--- config.mk ---
export PLATFORM = asap7
export DESIGN_NAME = sweep_ctrl_flat
export DESIGN_NICKNAME = d
export VERILOG_FILES = /design/src/rtl/sweep_if.sv /design/src/rtl/sweep_ctrl.sv /design/src/flat_wrapper.sv
export SDC_FILE = /design/constraint.sdc
export NUM_CORES = 1
export LEC_CHECK = 0
export BUFFER_PORTS_ARGS = -buffer_cell BUFx2_ASAP7_75t_R
export CORE_MARGIN = 1
export CORE_UTILIZATION = 52
export CORNER = BC
export DETAILED_ROUTE_END_ITERATION = 8
export PLACE_DENSITY = 0.78
export SETUP_SLACK_MARGIN = 2.0
export SYNTH_ARGS = -nofsm -noshare
export SYNTH_HDL_FRONTEND = slang
export SYNTH_SLANG_ARGS = --single-unit
--- constraint.sdc ---
# times in ps, capacitances in fF
create_clock -name clk -period 176 [get_ports clk]
set_input_delay 8.8 -clock clk [delete_from_list [all_inputs] [get_ports clk]]
set_output_delay 8.8 -clock clk [all_outputs]
set_load 2 [all_outputs]
--- src/rtl/sweep_if.sv ---
// rtl/sweep_if.sv - host and counter-side signals of the sweep sequencer
// master = host/counter environment, slave = sweep_ctrl.
interface sweep_if #(
  parameter int WIDTH   = 4,
  parameter int DWELL_W = 4
);
  logic               start;
  logic               abort;
  logic [WIDTH-1:0]   lo;
  logic [WIDTH-1:0]   hi;
  logic [DWELL_W-1:0] dwell;
  logic [3:0]         cycles;
  logic [WIDTH-1:0]   cnt_val;
  logic               cnt_load;
  logic [WIDTH-1:0]   cnt_load_val;
  logic               cnt_en;
  logic               cnt_up;
  logic               busy;
  logic               done;
  logic               err;

  modport master (
    output start, abort, lo, hi, dwell, cycles, cnt_val,
    input  cnt_load, cnt_load_val, cnt_en, cnt_up, busy, done, err
  );

  modport slave (
    input  start, abort, lo, hi, dwell, cycles, cnt_val,
    output cnt_load, cnt_load_val, cnt_en, cnt_up, busy, done, err
  );
endinterface

--- src/rtl/sweep_ctrl.sv ---
// rtl/sweep_ctrl.sv - sequences an external up/down counter through lo->hi->lo sweeps
// with a dwell at each limit, for a programmed number of round trips.
module sweep_ctrl #(
  parameter int WIDTH   = 4,
  parameter int DWELL_W = 4
) (
  input  logic   clk,
  input  logic   rst,
  sweep_if.slave bus
);

  typedef enum logic [2:0] {
    IDLE, LOAD, RISE, DWELL_HI, FALL, DWELL_LO, DONE
  } state_t;

  state_t             state_q;
  logic [WIDTH-1:0]   lo_q;
  logic [WIDTH-1:0]   hi_q;
  logic [DWELL_W-1:0] dwell_q;
  logic [DWELL_W-1:0] timer_q;
  logic [3:0]         cycles_q;
  logic [3:0]         trips_q;
  logic [3:0]         trips_next;
  logic               dir_q;
  logic               err_q;
  logic               at_hi;
  logic               at_lo;

  assign at_hi      = (bus.cnt_val == hi_q);
  assign at_lo      = (bus.cnt_val == lo_q);
  assign trips_next = trips_q + 4'd1;

  always_ff @(posedge clk or posedge rst) begin
    if (rst) begin
      state_q  <= IDLE;
      lo_q     <= '0;
      hi_q     <= '0;
      dwell_q  <= '0;
      timer_q  <= '0;
      cycles_q <= '0;
      trips_q  <= '0;
      dir_q    <= 1'b0;
      err_q    <= 1'b0;
    end else begin
      err_q <= 1'b0;
      if (state_q == RISE)
        dir_q <= 1'b1;
      else if (state_q == FALL)
        dir_q <= 1'b0;

      if (bus.abort && state_q != IDLE) begin
        state_q <= IDLE;
        timer_q <= '0;
      end else begin
        case (state_q)
          IDLE: begin
            // abort in IDLE swallows a simultaneous start, including its err
            if (bus.start && !bus.abort) begin
              if (bus.lo < bus.hi) begin
                lo_q     <= bus.lo;
                hi_q     <= bus.hi;
                dwell_q  <= bus.dwell;
                cycles_q <= bus.cycles;
                trips_q  <= '0;
                timer_q  <= '0;
                state_q  <= LOAD;
              end else begin
                err_q <= 1'b1;
              end
            end
          end
          LOAD: state_q <= RISE;
          RISE: if (at_hi) state_q <= DWELL_HI;
          DWELL_HI: begin
            if (timer_q == dwell_q) begin
              timer_q <= '0;
              state_q <= FALL;
            end else begin
              timer_q <= timer_q + 1'b1;
            end
          end
          FALL: if (at_lo) state_q <= DWELL_LO;
          DWELL_LO: begin
            if (timer_q == dwell_q) begin
              timer_q <= '0;
              trips_q <= trips_next;
              if (cycles_q != 4'd0 && trips_next == cycles_q)
                state_q <= DONE;
              else
                state_q <= RISE;
            end else begin
              timer_q <= timer_q + 1'b1;
            end
          end
          DONE:    state_q <= IDLE;
          default: state_q <= IDLE;
        endcase
      end
    end
  end

  // Steps are gated on the live counter value so the counter halts exactly on a limit.
  assign bus.cnt_en       = !bus.abort &&
                            ((state_q == RISE && !at_hi) || (state_q == FALL && !at_lo));
  assign bus.cnt_up       = (state_q == RISE) ? 1'b1 : (state_q == FALL) ? 1'b0 : dir_q;
  assign bus.cnt_load     = (state_q == LOAD) && !bus.abort;
  assign bus.cnt_load_val = lo_q;
  assign bus.busy         = (state_q != IDLE);
  assign bus.done         = (state_q == DONE);
  assign bus.err          = err_q;

endmodule

--- src/flat_wrapper.sv ---
// flat-port wrapper written by rule: the top's interface ports become plain ports
module sweep_ctrl_flat 
#(
  parameter int WIDTH   = 4,
  parameter int DWELL_W = 4
)
  (clk, rst, bus_start, bus_abort, bus_lo, bus_hi, bus_dwell, bus_cycles, bus_cnt_val, bus_cnt_load, bus_cnt_load_val, bus_cnt_en, bus_cnt_up, bus_busy, bus_done, bus_err);
  sweep_if #(.WIDTH(WIDTH), .DWELL_W(DWELL_W)) bus_i ();
  input  logic clk;
  input  logic rst;
  input wire logic [$bits(bus_i.start)-1:0] bus_start;
  input wire logic [$bits(bus_i.abort)-1:0] bus_abort;
  input wire logic [$bits(bus_i.lo)-1:0] bus_lo;
  input wire logic [$bits(bus_i.hi)-1:0] bus_hi;
  input wire logic [$bits(bus_i.dwell)-1:0] bus_dwell;
  input wire logic [$bits(bus_i.cycles)-1:0] bus_cycles;
  input wire logic [$bits(bus_i.cnt_val)-1:0] bus_cnt_val;
  output wire logic [$bits(bus_i.cnt_load)-1:0] bus_cnt_load;
  output wire logic [$bits(bus_i.cnt_load_val)-1:0] bus_cnt_load_val;
  output wire logic [$bits(bus_i.cnt_en)-1:0] bus_cnt_en;
  output wire logic [$bits(bus_i.cnt_up)-1:0] bus_cnt_up;
  output wire logic [$bits(bus_i.busy)-1:0] bus_busy;
  output wire logic [$bits(bus_i.done)-1:0] bus_done;
  output wire logic [$bits(bus_i.err)-1:0] bus_err;
  assign bus_i.start = bus_start;
  assign bus_i.abort = bus_abort;
  assign bus_i.lo = bus_lo;
  assign bus_i.hi = bus_hi;
  assign bus_i.dwell = bus_dwell;
  assign bus_i.cycles = bus_cycles;
  assign bus_i.cnt_val = bus_cnt_val;
  assign bus_cnt_load = bus_i.cnt_load;
  assign bus_cnt_load_val = bus_i.cnt_load_val;
  assign bus_cnt_en = bus_i.cnt_en;
  assign bus_cnt_up = bus_i.cnt_up;
  assign bus_busy = bus_i.busy;
  assign bus_done = bus_i.done;
  assign bus_err = bus_i.err;
  sweep_ctrl #(.WIDTH(WIDTH), .DWELL_W(DWELL_W)) u_core (.clk(clk), .rst(rst), .bus(bus_i));
endmodule
==> results by group <==
Floorplanning
  – Die Height: 9.36 microns
  – Rows: 26
  – Initial Util: 55.0%
  – Ports: 34
  – Die Area: 87.6 sq um
  – Core Area: 51.2 sq um
  – Width of the die: 9.36 microns

Synth
  – YS warnings: 1
  – Synth cell count leaders: DFFASRHQNx1, INVx1, AO21x1
  – Top cells by area, synth: DFFASRHQNx1, OA21x2, XOR2x2
  – Most frequent cell after synthesis: DFFASRHQNx1
  – Main flop type after synthesis: DFFASRHQNx1
  – Avg Cell Area, Syn: 0.141 sq um
  – #FFs+latches synth: 29
  – Register area share after synthesis: 39.0%
  – Synth Cell Area: 28.2 sq um
  – Fraction of registers with async set/reset: 100%
  – Top cell type's share of synthesized area: 39.0%
  – Mapped Cells: 200
  – Synth cell types: 40
  – Yosys top cell by area: DFFASRHQNx1

Critical path
  – Startpoint Class: flip-flop
  – Critical Path RT: 167 ps
  – Worst EP arrival: 190 ps
  – Critical Path Fanout Max: 2
  – Worst Setup Path Type: flip-flop to output pin
  – Crit end category: output pin

Drt
  – Via count: 2391
  – M4 routed WL: 62 microns
  – DRT antenna net count: 0
  – Drt total wl: 688 microns
  – Wire length on M2: 224 microns
  – Routed len/inst: 1.73 microns
  – First-pass DRT Iterations: 3
  – Vias per inst: 6.02
  – Initial DRC Count: 48
  – M3 wire len: 382 microns
  – DRC: 0

Placement
  – Placed cell areas: 35.8 sq um
  – Hpwl dp: 423 microns
  – Placed cells: 342
  – GPL Wtd Cong: 0.517
  – Port Buffers: 33

GRT
  – All-Layer GR Usage: 9.73%
  – Number of global-route vias before repair: 2257
  – First-pass GRT wire length: 1080 microns
  – Largest net degree at the start of global routing: 30
  – Global route overflow: 0

Outcome
  – Outcome: finished, violations left
  – Violated checks: negative setup slack

Power and ir drop
  – VDD IR max: 8.97 mV
  – Pwr/cell area: 40100 nW/um^2
  – Overall power: 1.67 mW
  – Leakage Power: 25.8 nW

Cells and area
  – Share of layout cells above drive strength 1: 54.5%
  – Diode count: 0
  – Final core utilization: 81.4%
  – Total Nets Final: 368
  – Final Non-Filler Cells: 397
  – Final Cell Area: 41.6 sq um
  – Area of the multi-input gates: 15.0 sq um
  – FF+latch area: 11.0 sq um
  – Layout area overhead: 47.9%
  – Filler instances: 215

Timing
  – RSZ-0062 raised after global routing: yes
  – Fmax: 5.03 GHz
  – Skew final: 3.34 ps
  – Setup violations, final: 22
  – Worst-Margin Slew: 65.8 ps
  – Fin crit period: 199 ps
  – Slew Viols, Final: 0
  – Final TNS setup: -214 ps
  – Post-route setup slack: -22.8 ps
  – Fin crit share: 113%
  – Final Hold Viols: 0
  – Slew Limit Headroom: 79.5%

Clocking
  – CTS Buf Count: 5
  – CTS clk-pin slew, worst paths: 22 ps
  – Clk root buf: BUFx2
  – Clock Latency Late Sink: 38 ps
  – CTS H-tree depth: 2
  – CTS Sinks: 29
  – Clock Tree Buf Depth: 2
  – CTS tree: built

Worst hold path
  – Min-delay worst type: input pin to flip-flop

Job
  – MaxCap Viol Count: 0
[area by class of cell]
| cell class | instances | area share (%) |
|---|---|---|
| clock buffers | 8 | 2.28 |
| well taps | 52 | 3.64 |
| inverters | 27 | 3.05 |
| tie cells | 29 | 3.05 |
| flip-flops and latches | 29 | 26.4 |
| repair buffers | 122 | 25.5 |
| multi-input cells | 130 | 36.1 |
[state kept, by name (all words and copies together) (netlist names)]
| register | flops |
|---|---|
| u_core.hi_q | 4 |
| u_core.state_q | 3 |
| u_core.trips_q | 4 |
| u_core.bus.cnt_load_val | 4 |
| u_core.dir_q | 1 |
| u_core.timer_q | 4 |
| u_core.dwell_q | 4 |
| u_core.cycles_q | 4 |
| u_core.bus.err | 1 |
[logic make-up after synthesis]
logic type	after synthesis	synth area share (%)
xor gates and xnor gates	18	10.3
buffers and inverters	40	9.43
DFF	29	39.0
and+or+nand+nor	55	18.7
other	1	0.155
AOI/OAI and AO/OA	57	22.3
[worst paths after layout]
| kind | from | end | slack (ps) | cells after the start |
|---|---|---|---|---|
| max reg2reg | u_core.timer_q[3] | u_core.trips_q[1] | -22 | 6 |
| max in group asynchronous | rst | u_core.state_q[2] | 151 | 4 |
| min reg2reg | u_core.hi_q[1] | u_core.hi_q[1] | 51 | 2 |
| min | bus_hi[0] | u_core.hi_q[0] | 2 | 4 |
| max | u_core.hi_q[0] | bus_cnt_en | -23 | 6 |
| min in group asynchronous | rst | u_core.bus.cnt_load_val[0] | 7 | 4 |
[per-layer routing]
layer,GRT usage [%],part of all wire [%],vias up
M1,-,-,927
M2,20.4,33,1279
M3,21.2,56,167
M4,2.58,9.0,18
M5,2.89,2.8,0
M6,0,0,0
M7,0,0,-
[repair_timing]
action	4_1_cts	5_1_grt
resized for setup	20	14
gates cloned	2	1
pin swaps	13	10
hold buffers	29	0
endpoints found under the hold margin	46	0
setup buffers	8	7
setup endpoints to repair	27	27
[metrics by stage]
| step | worst slack, ps | hold slack, ps |
|---|---|---|
| global route | -26.9 | 2.89 |
| finish | -22.8 | 1.66 |
| detailed placement | -12.3 | 25.3 |
| floorplan | -17.8 | 13.7 |
| global placement | -10.6 | 25.2 |
| CTS | -20.8 | 0.275 |
[placed cells by master (no fill, tap or decap), types with 2 or more instances in the layout]
cell	netlist	layout
DFFASRHQNx1	29	29
OAI21x1	4	4
INVx1	25	24
NOR2x1	10	9
BUFx8	0	2
OA21x2	16	16
AND3x4	0	2
AO221x2	2	2
INVx2	2	2
OAI22x1	2	2
XNOR2x2	7	7
AO21x1	18	18
XOR2x2	10	10
NAND2x2	1	2
AND4x1	3	3
OA211x2	2	2
NAND2x1	9	8
OR3x1	5	5
BUFx2	1	64
OR2x2	2	2
BUFx3	6	49
TIEHIx1	1	29
AOI21x1	6	6
BUFx6f	5	14
AND3x1	14	12
[where the power goes]
| part | switching [mW] | internal [mW] | total [mW] |
|---|---|---|---|
| clock | 0.0898 | 0.127 | 0.217 |
| sequential | 0.0723 | 0.355 | 0.427 |
| combinational | 0.410 | 0.617 | 1.03 |
[critical path, cell delays in order, from the launching register on]
cell and delay [ps]:
DFFASRHQNx1 48, XOR2x2 27, AND4x1 21, OA33x2 20, BUFx3 13, NOR2x1 7, BUFx3 16
Power figures use the tool's default switching activity.
